===== src/rtl/oled_spi_arbiter.sv =====
// Two-port arbiter in front of a single SPI byte sender for an OLED panel.
// Grants one requester per burst, drives D/C per burst and aborts on a stalled sender.
module oled_spi_arbiter #(
  parameter int ARB_MODE    = 0,
  parameter int TIMEOUT_CYC = 1024,
  parameter int TO_W        = 11
) (
  input  logic       CLK,
  input  logic       RST,
  input  logic       REQ0,
  input  logic       REQ1,
  input  logic [7:0] DATA0,
  input  logic [7:0] DATA1,
  input  logic       DC0,
  input  logic       DC1,
  input  logic       LAST0,
  input  logic       LAST1,
  output logic       ACK0,
  output logic       ACK1,
  output logic [1:0] GNT,
  output logic       BUSY,
  output logic       ERR,
  output logic       ERR_SRC,
  output logic       SPI_EN,
  output logic [7:0] SPI_DATA,
  input  logic       SPI_FIN,
  output logic       DC
);

  typedef enum logic [1:0] {IDLE, LOAD, SEND, RELEASE} state_t;

  localparam logic [TO_W-1:0] TO_LAST = TO_W'(TIMEOUT_CYC - 1);

  state_t          state_q, state_d;
  logic [1:0]      req, dc_in, last_in;
  logic [1:0][7:0] data_in;
  logic [1:0]      gnt_q, gnt_d, ack_q, ack_d;
  logic            sel_q, sel_d, last_q, last_d, rr_q, rr_d, pick;
  logic [TO_W-1:0] tcnt_q, tcnt_d;
  logic            busy_q, busy_d, err_q, err_d, src_q, src_d;
  logic            en_q, en_d, dc_q, dc_d;
  logic [7:0]      data_q, data_d;
  logic            to_hit, finish, abort;

  assign req     = {REQ1, REQ0};
  assign data_in = {DATA1, DATA0};
  assign dc_in   = {DC1, DC0};
  assign last_in = {LAST1, LAST0};

  // rr_q holds the last granted port; on a tie round-robin hands the grant to the other one
  always_comb begin
    if (ARB_MODE != 0 && req == 2'b11) pick = ~rr_q;
    else                               pick = ~req[0];
  end

  always_comb begin
    state_d = state_q;
    sel_d   = sel_q;
    last_d  = last_q;
    rr_d    = rr_q;
    tcnt_d  = tcnt_q;
    gnt_d   = gnt_q;
    busy_d  = busy_q;
    ack_d   = 2'b00;
    err_d   = 1'b0;
    src_d   = src_q;
    en_d    = en_q;
    data_d  = data_q;
    dc_d    = dc_q;
    to_hit  = (tcnt_q == TO_LAST);
    finish  = 1'b0;
    abort   = 1'b0;
    unique case (state_q)
      IDLE: begin
        if (|req) begin
          sel_d   = pick;
          gnt_d   = pick ? 2'b10 : 2'b01;
          busy_d  = 1'b1;
          state_d = LOAD;
        end
      end
      LOAD: begin
        // D/C only moves here, while the sender is still deselected
        data_d  = data_in[sel_q];
        dc_d    = dc_in[sel_q];
        last_d  = last_in[sel_q];
        en_d    = 1'b1;
        tcnt_d  = '0;
        state_d = SEND;
      end
      SEND: begin
        if (SPI_FIN) begin
          en_d        = 1'b0;
          ack_d[sel_q] = 1'b1;
          tcnt_d      = '0;
          state_d     = RELEASE;
        end else if (to_hit) begin
          abort = 1'b1;
        end else begin
          tcnt_d = tcnt_q + 1'b1;
        end
      end
      RELEASE: begin
        if (!SPI_FIN) begin
          if (last_q || !req[sel_q]) finish  = 1'b1;
          else                       state_d = LOAD;
        end else if (to_hit) begin
          abort = 1'b1;
        end else begin
          tcnt_d = tcnt_q + 1'b1;
        end
      end
      default: state_d = IDLE;
    endcase
    if (finish || abort) begin
      state_d = IDLE;
      gnt_d   = 2'b00;
      busy_d  = 1'b0;
      en_d    = 1'b0;
      rr_d    = sel_q;
    end
    if (abort) begin
      err_d = 1'b1;
      src_d = sel_q;
    end
  end

  always_ff @(posedge CLK or posedge RST) begin
    if (RST) begin
      state_q <= IDLE;
      sel_q   <= 1'b0;
      last_q  <= 1'b0;
      rr_q    <= 1'b1;
      tcnt_q  <= '0;
      gnt_q   <= 2'b00;
      busy_q  <= 1'b0;
      ack_q   <= 2'b00;
      err_q   <= 1'b0;
      src_q   <= 1'b0;
      en_q    <= 1'b0;
      data_q  <= 8'h00;
      dc_q    <= 1'b0;
    end else begin
      state_q <= state_d;
      sel_q   <= sel_d;
      last_q  <= last_d;
      rr_q    <= rr_d;
      tcnt_q  <= tcnt_d;
      gnt_q   <= gnt_d;
      busy_q  <= busy_d;
      ack_q   <= ack_d;
      err_q   <= err_d;
      src_q   <= src_d;
      en_q    <= en_d;
      data_q  <= data_d;
      dc_q    <= dc_d;
    end
  end

  assign ACK0     = ack_q[0];
  assign ACK1     = ack_q[1];
  assign GNT      = gnt_q;
  assign BUSY     = busy_q;
  assign ERR      = err_q;
  assign ERR_SRC  = src_q;
  assign SPI_EN   = en_q;
  assign SPI_DATA = data_q;
  assign DC       = dc_q;

endmodule

===== config.mk =====
export PLATFORM = asap7
export DESIGN_NAME = oled_spi_arbiter
export DESIGN_NICKNAME = d
export VERILOG_FILES = /design/src/rtl/oled_spi_arbiter.sv
export SDC_FILE = /design/constraint.sdc
export NUM_CORES = 1
export LEC_CHECK = 0
export ABC_AREA = 1
export BUFFER_PORTS_ARGS = -buffer_cell BUFx2_ASAP7_75t_R
export CAP_MARGIN = 40
export CELL_PAD_IN_SITES_DETAIL_PLACEMENT = 0
export CELL_PAD_IN_SITES_GLOBAL_PLACEMENT = 1
export CORE_MARGIN = 1
export CORE_UTILIZATION = 45
export CORNER = TC
export CTS_BUF_LIST = BUFx2_ASAP7_75t_R
export CTS_CLUSTER_DIAMETER = 30
export DETAILED_ROUTE_END_ITERATION = 6
export HOLD_SLACK_MARGIN = 12.0
export PLACE_DENSITY = 0.82
export SYNTH_ARGS = -nofsm -noshare
export SYNTH_HDL_FRONTEND = slang
export SYNTH_SLANG_ARGS = --single-unit

===== constraint.sdc =====
# times in ps, capacitances in fF
create_clock -name CLK -period 323 [get_ports CLK]
set_input_delay 48.45 -clock CLK [delete_from_list [all_inputs] [get_ports CLK]]
set_output_delay 48.45 -clock CLK [all_outputs]
set_load 2 [all_outputs]

==> results.yml, run 1 <==
outcome:
  run_status: "complete, no violations"
cts:
  clk_path_buf_depth: 2
  cts_resized: 0
  clock_network_latency_to_the_later_pin_of_the_worst_skew_pair_ps: 51
  cts_tree: "done"
  cts_setup_buffers: 0
  cts_root_buffer: "BUFx2_ASAP7_75t_R"
  clkSlewWorstSetupHoldPaths_ps: 32
  cts.sink_count: 32
  ctsHoldBuffers: 0
  htree_num_levels: 2
  clock_buffer_count_from_cts: 5
setup_path:
  r2r.worst_path.cells: 5
  path_delay_family: "flip-flops"
  setup_slack_reg_to_reg_ps: 45
  crit_cells: 5
  timing.critical_path.to_type: "register"
  path_common_cell: "AO21x1_ASAP7_75t_R"
  cell_with_the_largest_stage_delay_on_the_worst_path: "DFFASRHQNx1_ASAP7_75t_R"
  crit_fanout: 12
  slowest_delay_ps: 90
  crit_path_end: "SPI_DATA[1]"
  cp_buf_inv_count: 1
  startpoint_of_the_lowest_slack_register_to_register_path: "state_q[0]"
  worst_setup_path_start_kind: "register"
  crit_path_cell_trace: "NOR2x2, INVx1, AO21x1, AO21x1, OA21x2"
  worst-setup-path-type: "reg -> reg"
  startpoint: "state_q[0]"
  worst-endpoint-arrival_ps: 313
  required_ps: 358
  critical_path.reg2reg.endpoint: "SPI_DATA[1]"
timing:
  relative_slew_slack: 0.604
  min_period_over_period: 0.862
  achievable-frequency_ghz: 3.59
  min_period_ps: 278
  finClkSkew_ps: 4.18
  slew_violations: 0
  tns_ps: 0
  report.final.hold_viol_count: 0
  worst-slew-pin-transition_ps: 127
  rsz0062_at_grt: "false"
  final-setup-viol-count: 0
floorplan:
  floorplan.die.height_um: 9.78
  start_util: 0.467
  top_level_ports: 42
  die_area_um2: 95.7
  std_cell_rows: 28
  die-width_um: 9.78
  floorplan.core_area_um2: 58.4
layout:
  share_of_post_route_cells_with_drive_strength_above_1: 0.355
  area.growth.synth_to_final_pct: 24.1
  final_cell_mix: "BUFx2_ASAP7_75t_R, INVx1_ASAP7_75t_R, DFFASRHQNx1_ASAP7_75t_R, TIEHIx1_ASAP7_75t_R, AO21x1_ASAP7_75t_R"
  fill_cells: 353
  layout_commonest_cell: "BUFx2_ASAP7_75t_R"
  finish.net_count: 297
  post_route_utilization: 0.579
  n_antenna_cell: 0
pwr:
  powerDensity_nw_per_um2: 16600
  p_leak_uw: 0.0216
  vdd_drop_max_mv: 3.37
placed_design:
  gp_congestion: 0.553
  buffer_ports.inserted: 41
  place_hpwl_um: 387
yosys:
  area_share_of_the_largest_cell_type_after_synthesis: 0.445
  synth_area_per_cell_um2: 0.141
  synthFlopType: "DFFASRHQNx1_ASAP7_75t_R"
  synth-seq-area-share: 0.445
  yosys-top-cells-area: "DFFASRHQNx1_ASAP7_75t_R, AO21x1_ASAP7_75t_R, NOR2x2_ASAP7_75t_R"
  post_synth_instance_area_um2: 27.3
  synthCells: 193
  synthDistinctLibCells: 27
  ys_warn_count: 1
  synthDominantAreaCellType: "DFFASRHQNx1_ASAP7_75t_R"
  ys_async_sr_fraction: 1.00
  ys_ff_latch: 32
route:
  routed_wl_um: 487
  ant_nets: 0
  vias_after_detailed_routing: 1878
  vias_per_cell: 5.71
  drtIter0Drc: 24
  route.detailed.drc: 0
  avgRoutedWirePerCell_um: 1.48
  drt_pre_antenna_iters: 2
hold_path:
  worst_hold_path_type: "in -> async"
grt:
  global_route_wire_length_before_repair_um: 795
  global_route_congestion_overflow_total: 0
  grt_max_degree: 19
  gr-usage-all-layers: 0.0640
  first_global_vias: 1736
flow_run:
  maxCapViolCount: 0
==> cell families after synthesis <==
family | synth area share
compound gates | 0.255
simple gates | 0.221
buf+inv | 0.0776
flops | 0.445
other cells | 0.00161
==> registers in the layout, summed over array words and instances (netlist names) <==
name,cells
BUSY,1
DC,1
ERR,1
ERR_SRC,1
GNT,2
SPI_DATA,8
SPI_EN,1
ack_q,2
last_q,1
sel_q,1
state_q,2
tcnt_q,11
==> how the worst min path moves through the flow <==
stage                endpoint  slack [ps]  cells after the start
finish              tcnt_q[1]          20                      2
global route         ack_q[1]          17                      2
CTS                  ack_q[1]          20                      2
detailed placement     GNT[0]          64                      1
global placement       GNT[0]          63                      1
floorplan            ack_q[0]          51                      1
==> cells in the mapped netlist (3+ instances only) <==
master,count
DFFASRHQNx1_ASAP7_75t_R,32
BUFx2_ASAP7_75t_R,3
AO21x1_ASAP7_75t_R,28
NOR2x2_ASAP7_75t_R,11
OAI21x1_ASAP7_75t_R,8
AOI21x1_ASAP7_75t_R,9
AND2x2_ASAP7_75t_R,3
NAND2x1_ASAP7_75t_R,8
AND3x1_ASAP7_75t_R,6
NAND2x2_ASAP7_75t_R,8
NOR2x1_ASAP7_75t_R,9
NAND3x1_ASAP7_75t_R,3
OA21x2_ASAP7_75t_R,14
INVx1_ASAP7_75t_R,35
==> through the flow <==
step                      hold WS (ps)  setup WS [ps]  cells  area [µm²]  total power, µW
after global placement            63.2           56.6    321        33.3              508
after floorplan                   51.5           77.9    224        28.6              449
after CTS                         19.7           45.5    329        33.8              567
final                             20.1           44.6    329        33.8              562
after detailed placement          64.4           53.8    321        33.3              509
after global routing              17.2           35.4    329        33.8              585
==> area by class of cell <==
type	instances	area, µm²	share of cell area
clock inverter	3	0.175	0.00517
multi-input combinational	117	13.0	0.383
inverter	39	1.81	0.0535
clock buffer	5	0.365	0.0108
timing repair buffer	45	3.34	0.0987
tap	56	1.63	0.0483
sequential	32	12.1	0.359
tie	32	1.40	0.0414
==> routing by layer <==
metal / global-route usage / vias to the layer above / routed length (µm)
M7: 0 / - / 0
M6: 0 / 0 / 0
M5: 0.0293 / 0 / 30
M4: 0.0239 / 37 / 41
M3: 0.116 / 101 / 219
M2: 0.147 / 995 / 195
M1: - / 745 / -
==> where the power goes <==
part	total [µW]	internal, µW	switching (µW)
sequential	178	155	23.4
clock	59.0	18.2	40.8
combinational	326	139	186
total	562	312	250
No activity file was read; power rests on OpenSTA's default activity.
==> run 2, diff against run 1 <==
--- a/config.mk
+++ b/config.mk
@@ -17,7 +17,7 @@
 export CTS_CLUSTER_DIAMETER = 30
 export DETAILED_ROUTE_END_ITERATION = 6
 export HOLD_SLACK_MARGIN = 12.0
-export PLACE_DENSITY = 0.82
+export PLACE_DENSITY = 0.92
 export SYNTH_ARGS = -nofsm -noshare
 export SYNTH_HDL_FRONTEND = slang
 export SYNTH_SLANG_ARGS = --single-unit
==> run 2 against run 1 <==
Compared with the run above: utilization about the same; power grew 0.28%; hold slack improved by 4.0 ps; critical endpoint unchanged; design area about the same; sequential power hardly changed.
==> results.yml, run 2 (synthesis results as in run 1) <==
outcome:
  run_status: "complete, no violations"
pwr:
  p_leak_uw: 0.0216
  internal_power_uw: 316
  power.switching_fraction: 0.439
  vdd_drop_max_mv: 3.55
  combinationalPowerShare: 0.579
  power.share.clock: 0.108
  powerDensity_nw_per_um2: 16700
  sequential_fraction_of_design_power: 0.313
  power.net_switching_uw: 248
grt:
  gr-usage-all-layers: 0.0623
  global_route_congestion_overflow_total: 0
  grt_max_degree: 33
  global_route_wire_length_before_repair_um: 770
  first_global_vias: 1752
route:
  vias_after_detailed_routing: 1832
  route.detailed.drc: 0
  routed-wl-m4_um: 33
  ant_nets: 0
  drtIter0Drc: 22
  wl_m2_um: 187
  total_length_of_routed_m3_wires_um: 203
  drt_pre_antenna_iters: 3
  vias_per_cell: 5.57
  avgRoutedWirePerCell_um: 1.39
  routed_wl_um: 457
placed_design:
  placement_cell_area_um2: 33.3
  place_hpwl_um: 366
  buffer_ports.inserted: 41
  gp_congestion: 0.529
cts:
  clk_path_buf_depth: 2
  cts.sink_count: 32
  htree_num_levels: 2
  clock_network_latency_to_the_later_pin_of_the_worst_skew_pair_ps: 51
  cts_root_buffer: "BUFx2_ASAP7_75t_R"
  clkSlewWorstSetupHoldPaths_ps: 29
  cts_resized: 0
  cts_tree: "done"
  cts_setup_buffers: 0
  clock_buffer_count_from_cts: 5
  ctsHoldBuffers: 0
layout:
  fill_cells: 334
  n_antenna_cell: 0
  max_flop_register: "tcnt_q"
  finish.net_count: 297
  share_of_post_route_cells_with_drive_strength_above_1: 0.355
  area.growth.synth_to_final_pct: 24.2
  layout_commonest_cell: "BUFx2_ASAP7_75t_R"
  final_cell_mix: "BUFx2_ASAP7_75t_R, INVx1_ASAP7_75t_R, DFFASRHQNx1_ASAP7_75t_R, TIEHIx1_ASAP7_75t_R, AO21x1_ASAP7_75t_R"
  final_design_area_no_fill_um2: 33.8
  number_of_flip_flops_under_the_largest_register_name: 11
timing:
  tns_ps: 0
  finClkSkew_ps: 5.09
  achievable-frequency_ghz: 3.63
  relative_slew_slack: 0.704
  report.final.hold_viol_count: 0
  final-setup-viol-count: 0
  rsz0062_at_grt: "false"
  min_period_ps: 276
  worst-slew-pin-transition_ps: 94.6
  min_period_over_period: 0.854
  slew_violations: 0
  final.hold.worst_slack_ps: 24.1
hold_path:
  worst_hold_path.endpoint: "ack_q[1]"
  launch_point_of_the_worst_hold_path: "SPI_FIN"
  hold_path_cell_cnt: 2
  worst_hold_path_type: "in -> reg"
setup_path:
  startpoint_of_the_lowest_slack_register_to_register_path: "state_q[0]"
  worst-setup-path-type: "reg -> reg"
  timing.critical_path.to_type: "register"
  worst-endpoint-arrival_ps: 310
  critical_path.reg2reg.endpoint: "SPI_DATA[1]"
  r2r.worst_path.cells: 5
  worst_setup_path_start_kind: "register"
  setup_slack_reg_to_reg_ps: 47
  crit_fanout: 12
  required_ps: 357
floorplan:
  top_level_ports: 42
  std_cell_rows: 28
  die_area_um2: 95.7
  start_util: 0.467
  die-width_um: 9.78
  floorplan.die.height_um: 9.78
  floorplan.core_area_um2: 58.4
flow_run:
  maxCapViolCount: 0
## run 2: cell types whose count changed in the layout (fill, tap and decap cells not counted)
cell	previous run	this run
INVx2_ASAP7_75t_R	5	3
BUFx2_ASAP7_75t_R	46	48
## run 2: layout make-up
class	instances	area [µm²]	share of cell area
clock inverter	1	0.0583	0.00172
sequential	32	12.1	0.358
clock buffer	7	0.510	0.0151
multi-input combinational	117	13.0	0.383
tap	56	1.63	0.0483
timing repair buffer	45	3.34	0.0987
tie	32	1.40	0.0414
inverter	39	1.81	0.0534
## run 2: worst max-delay path, stage by stage (launching register included)
cell and delay, ps:
DFFASRHQNx1_ASAP7_75t_R 90, NOR2x2_ASAP7_75t_R 44, INVx1_ASAP7_75t_R 57, AO21x1_ASAP7_75t_R 29, AO21x1_ASAP7_75t_R 16, OA21x2_ASAP7_75t_R 21
## run 2: through the flow
step | std cells | setup WS, ps | power (µW) | util
CTS | 329 | 47.6 | 568 | 0.580
global placement | 321 | 56.3 | 505 | 0.570
floorplan | 224 | 77.9 | 449 | -
global route | 329 | 36.7 | 590 | 0.580
finish | 329 | 47.2 | 564 | 0.580
detailed placement | 321 | 54.0 | 508 | 0.570
## run 2: how the worst max path moves through the flow
stage,startpoint,end
finish,state_q[0],SPI_DATA[1]
global route,state_q[0],SPI_DATA[1]
CTS,state_q[0],last_q
floorplan,state_q[1],DC
global placement,state_q[0],SPI_DATA[2]
detailed placement,state_q[0],last_q
## run 2: metal layers
metal  track usage  vias to the layer above  share of wire
M7               0                        -              0
M6               0                        0              0
M5          0.0358                        2          0.072
M4          0.0176                       33          0.072
M3           0.110                      101           0.44
M2           0.145                      951           0.41
M1               -                      745              -
## run 2: power by group through the flow
stage / clock (µW) / combinational, µW / sequential (µW)
2_1_floorplan: 0 / 266 / 183
3_3_place_gp: 0 / 325 / 180
3_5_place_dp: 0 / 327 / 180
4_1_cts: 62.6 / 329 / 177
5_1_grt: 66.1 / 345 / 179
6_report: 61.1 / 326 / 177
==> run 3, diff against run 2 <==
--- a/config.mk
+++ b/config.mk
@@ -16,8 +16,7 @@
 export CTS_BUF_LIST = BUFx2_ASAP7_75t_R
 export CTS_CLUSTER_DIAMETER = 30
 export DETAILED_ROUTE_END_ITERATION = 6
-export HOLD_SLACK_MARGIN = 12.0
-export PLACE_DENSITY = 0.92
+export PLACE_DENSITY = 0.89
 export SYNTH_ARGS = -nofsm -noshare
 export SYNTH_HDL_FRONTEND = slang
 export SYNTH_SLANG_ARGS = --single-unit
==> run 3 against run 2 <==
Compared with the run above: routed wire length increased by 7.2%; final cell count unchanged; sequential share of layout area about the same; sequential cell count unchanged; clock-buffer cell count decreased by 2; utilization about the same; hold slack got worse by 2.7 ps; clock power decreased by 2%; critical path type unchanged; critical endpoint is now SPI_DATA[7]; largest cell class unchanged.
==> results.yml, run 3 (synthesis results as in run 1) <==
placed_design:
  gp_congestion: 0.537
  dpl.cell_count: 321
  place_hpwl_um: 394
  placement_cell_area_um2: 33.3
  buffer_ports.inserted: 41
setup_path:
  crit_path_cell_trace: "NOR2x2, INVx1, AO21x1, AO21x1, OA21x2"
  worst-endpoint-arrival_ps: 316
  slowest_delay_ps: 91
  worst-setup-path-type: "reg -> reg"
  startpoint_of_the_lowest_slack_register_to_register_path: "state_q[0]"
  timing.critical_path.to_type: "register"
  path_common_cell: "AO21x1_ASAP7_75t_R"
  startpoint: "state_q[0]"
  cell_with_the_largest_stage_delay_on_the_worst_path: "DFFASRHQNx1_ASAP7_75t_R"
  required_ps: 359
  worst_setup_path_start_kind: "register"
  setup_slack_reg_to_reg_ps: 43
  crit_fanout: 12
floorplan:
  floorplan.core_area_um2: 58.4
  die_area_um2: 95.7
  die-width_um: 9.78
  top_level_ports: 42
  std_cell_rows: 28
  start_util: 0.467
  floorplan.die.height_um: 9.78
cts:
  cts.sink_count: 32
  clk_path_buf_depth: 2
  cts_resized: 0
  htree_num_levels: 2
  clkSlewWorstSetupHoldPaths_ps: 34
  clock_buffer_count_from_cts: 5
  ctsHoldBuffers: 0
  cts_root_buffer: "BUFx2_ASAP7_75t_R"
  cts_tree: "done"
  cts_setup_buffers: 0
  clock_network_latency_to_the_later_pin_of_the_worst_skew_pair_ps: 52
route:
  wl_m2_um: 194
  vias_per_cell: 5.70
  total_length_of_routed_m3_wires_um: 229
  route.top_layer_used: "M5"
  route.detailed.drc: 0
  drtIter0Drc: 33
  routed-wl-m4_um: 38
  drt_pre_antenna_iters: 2
  vias_after_detailed_routing: 1874
  ant_nets: 0
  avgRoutedWirePerCell_um: 1.49
  routed_wl_um: 490
layout:
  share_of_post_route_cells_with_drive_strength_above_1: 0.355
  n_antenna_cell: 0
  area.growth.synth_to_final_pct: 24.1
  final_cell_mix: "BUFx2_ASAP7_75t_R, INVx1_ASAP7_75t_R, DFFASRHQNx1_ASAP7_75t_R, TIEHIx1_ASAP7_75t_R, AO21x1_ASAP7_75t_R"
  number_of_flip_flops_under_the_largest_register_name: 11
  finish.net_count: 297
  final_design_area_no_fill_um2: 33.8
  layout_commonest_cell: "BUFx2_ASAP7_75t_R"
  layoutNonFillerInstCount: 329
  max_flop_register: "tcnt_q"
outcome:
  run_status: "complete, no violations"
timing:
  rsz0062_at_grt: "false"
  tns_ps: 0
  worst-slew-pin-transition_ps: 131
  slew_violations: 0
  finClkSkew_ps: 5.59
  report.final.hold_viol_count: 0
  final-setup-viol-count: 0
  relative_slew_slack: 0.591
  final.hold.worst_slack_ps: 21.4
  achievable-frequency_ghz: 3.58
  min_period_over_period: 0.866
  min_period_ps: 280
grt:
  grt_max_degree: 19
  global_route_congestion_overflow_total: 0
  first_global_vias: 1771
  gr-usage-all-layers: 0.0674
  global_route_wire_length_before_repair_um: 832
pwr:
  p_leak_uw: 0.0216
  powerDensity_nw_per_um2: 16700
  vdd_drop_max_mv: 4.22
hold_path:
  worst_hold_path_type: "in -> reg"
  launch_point_of_the_worst_hold_path: "SPI_FIN"
flow_run:
  maxCapViolCount: 0
-- run 3: path summary, 6_finish.rpt --
check | end | cells past startpoint
hold / removal | ack_q[0] | 2
max in group asynchronous | ERR | 3
setup reg to reg | SPI_DATA[7] | 5
hold reg to reg | GNT[0] | 1
min in group asynchronous | state_q[1] | 2
setup / recovery | SPI_DATA[7] | 5
-- run 3: layer usage --
metal | up-vias | global-route usage
M4 | 29 | 0.0226
M7 | - | 0
M3 | 97 | 0.127
M5 | 0 | 0.0262
M6 | 0 | 0
M1 | 745 | -
M2 | 1003 | 0.155
-- run 3: critical path, delay by kind of cell, from the launching register on --
kind / cells / cell delay (ps)
buf+inv: 1 / 59
flops: 1 / 91
compound gates: 3 / 67
simple gates: 1 / 45
-- run 3: stage by stage --
step | power (µW) | util | setup WS, ps
floorplan | 449 | - | 77.9
global placement | 507 | 0.570 | 56.1
detailed placement | 511 | 0.570 | 50.0
CTS | 568 | 0.579 | 42.1
global route | 588 | 0.579 | 35.2
finish | 565 | 0.579 | 43.4
-- run 3: cell type report --
type / instances / area [µm²]
Clock buffer: 5 / 0.365
Clock inverter: 3 / 0.190
Fill cell: 328 / 24.6
Inverter: 39 / 1.81
Multi-Input combinational cell: 117 / 13.0
Sequential cell: 32 / 12.1
Tap cell: 56 / 1.63
Tie cell: 32 / 1.40
Timing Repair Buffer: 45 / 3.34
-- run 3: where the power goes --
group / switching [µW] / total [µW] / internal, µW
sequential: 26.2 / 181 / 154
combinational: 185 / 324 / 139
clock: 41.3 / 60.0 / 18.7
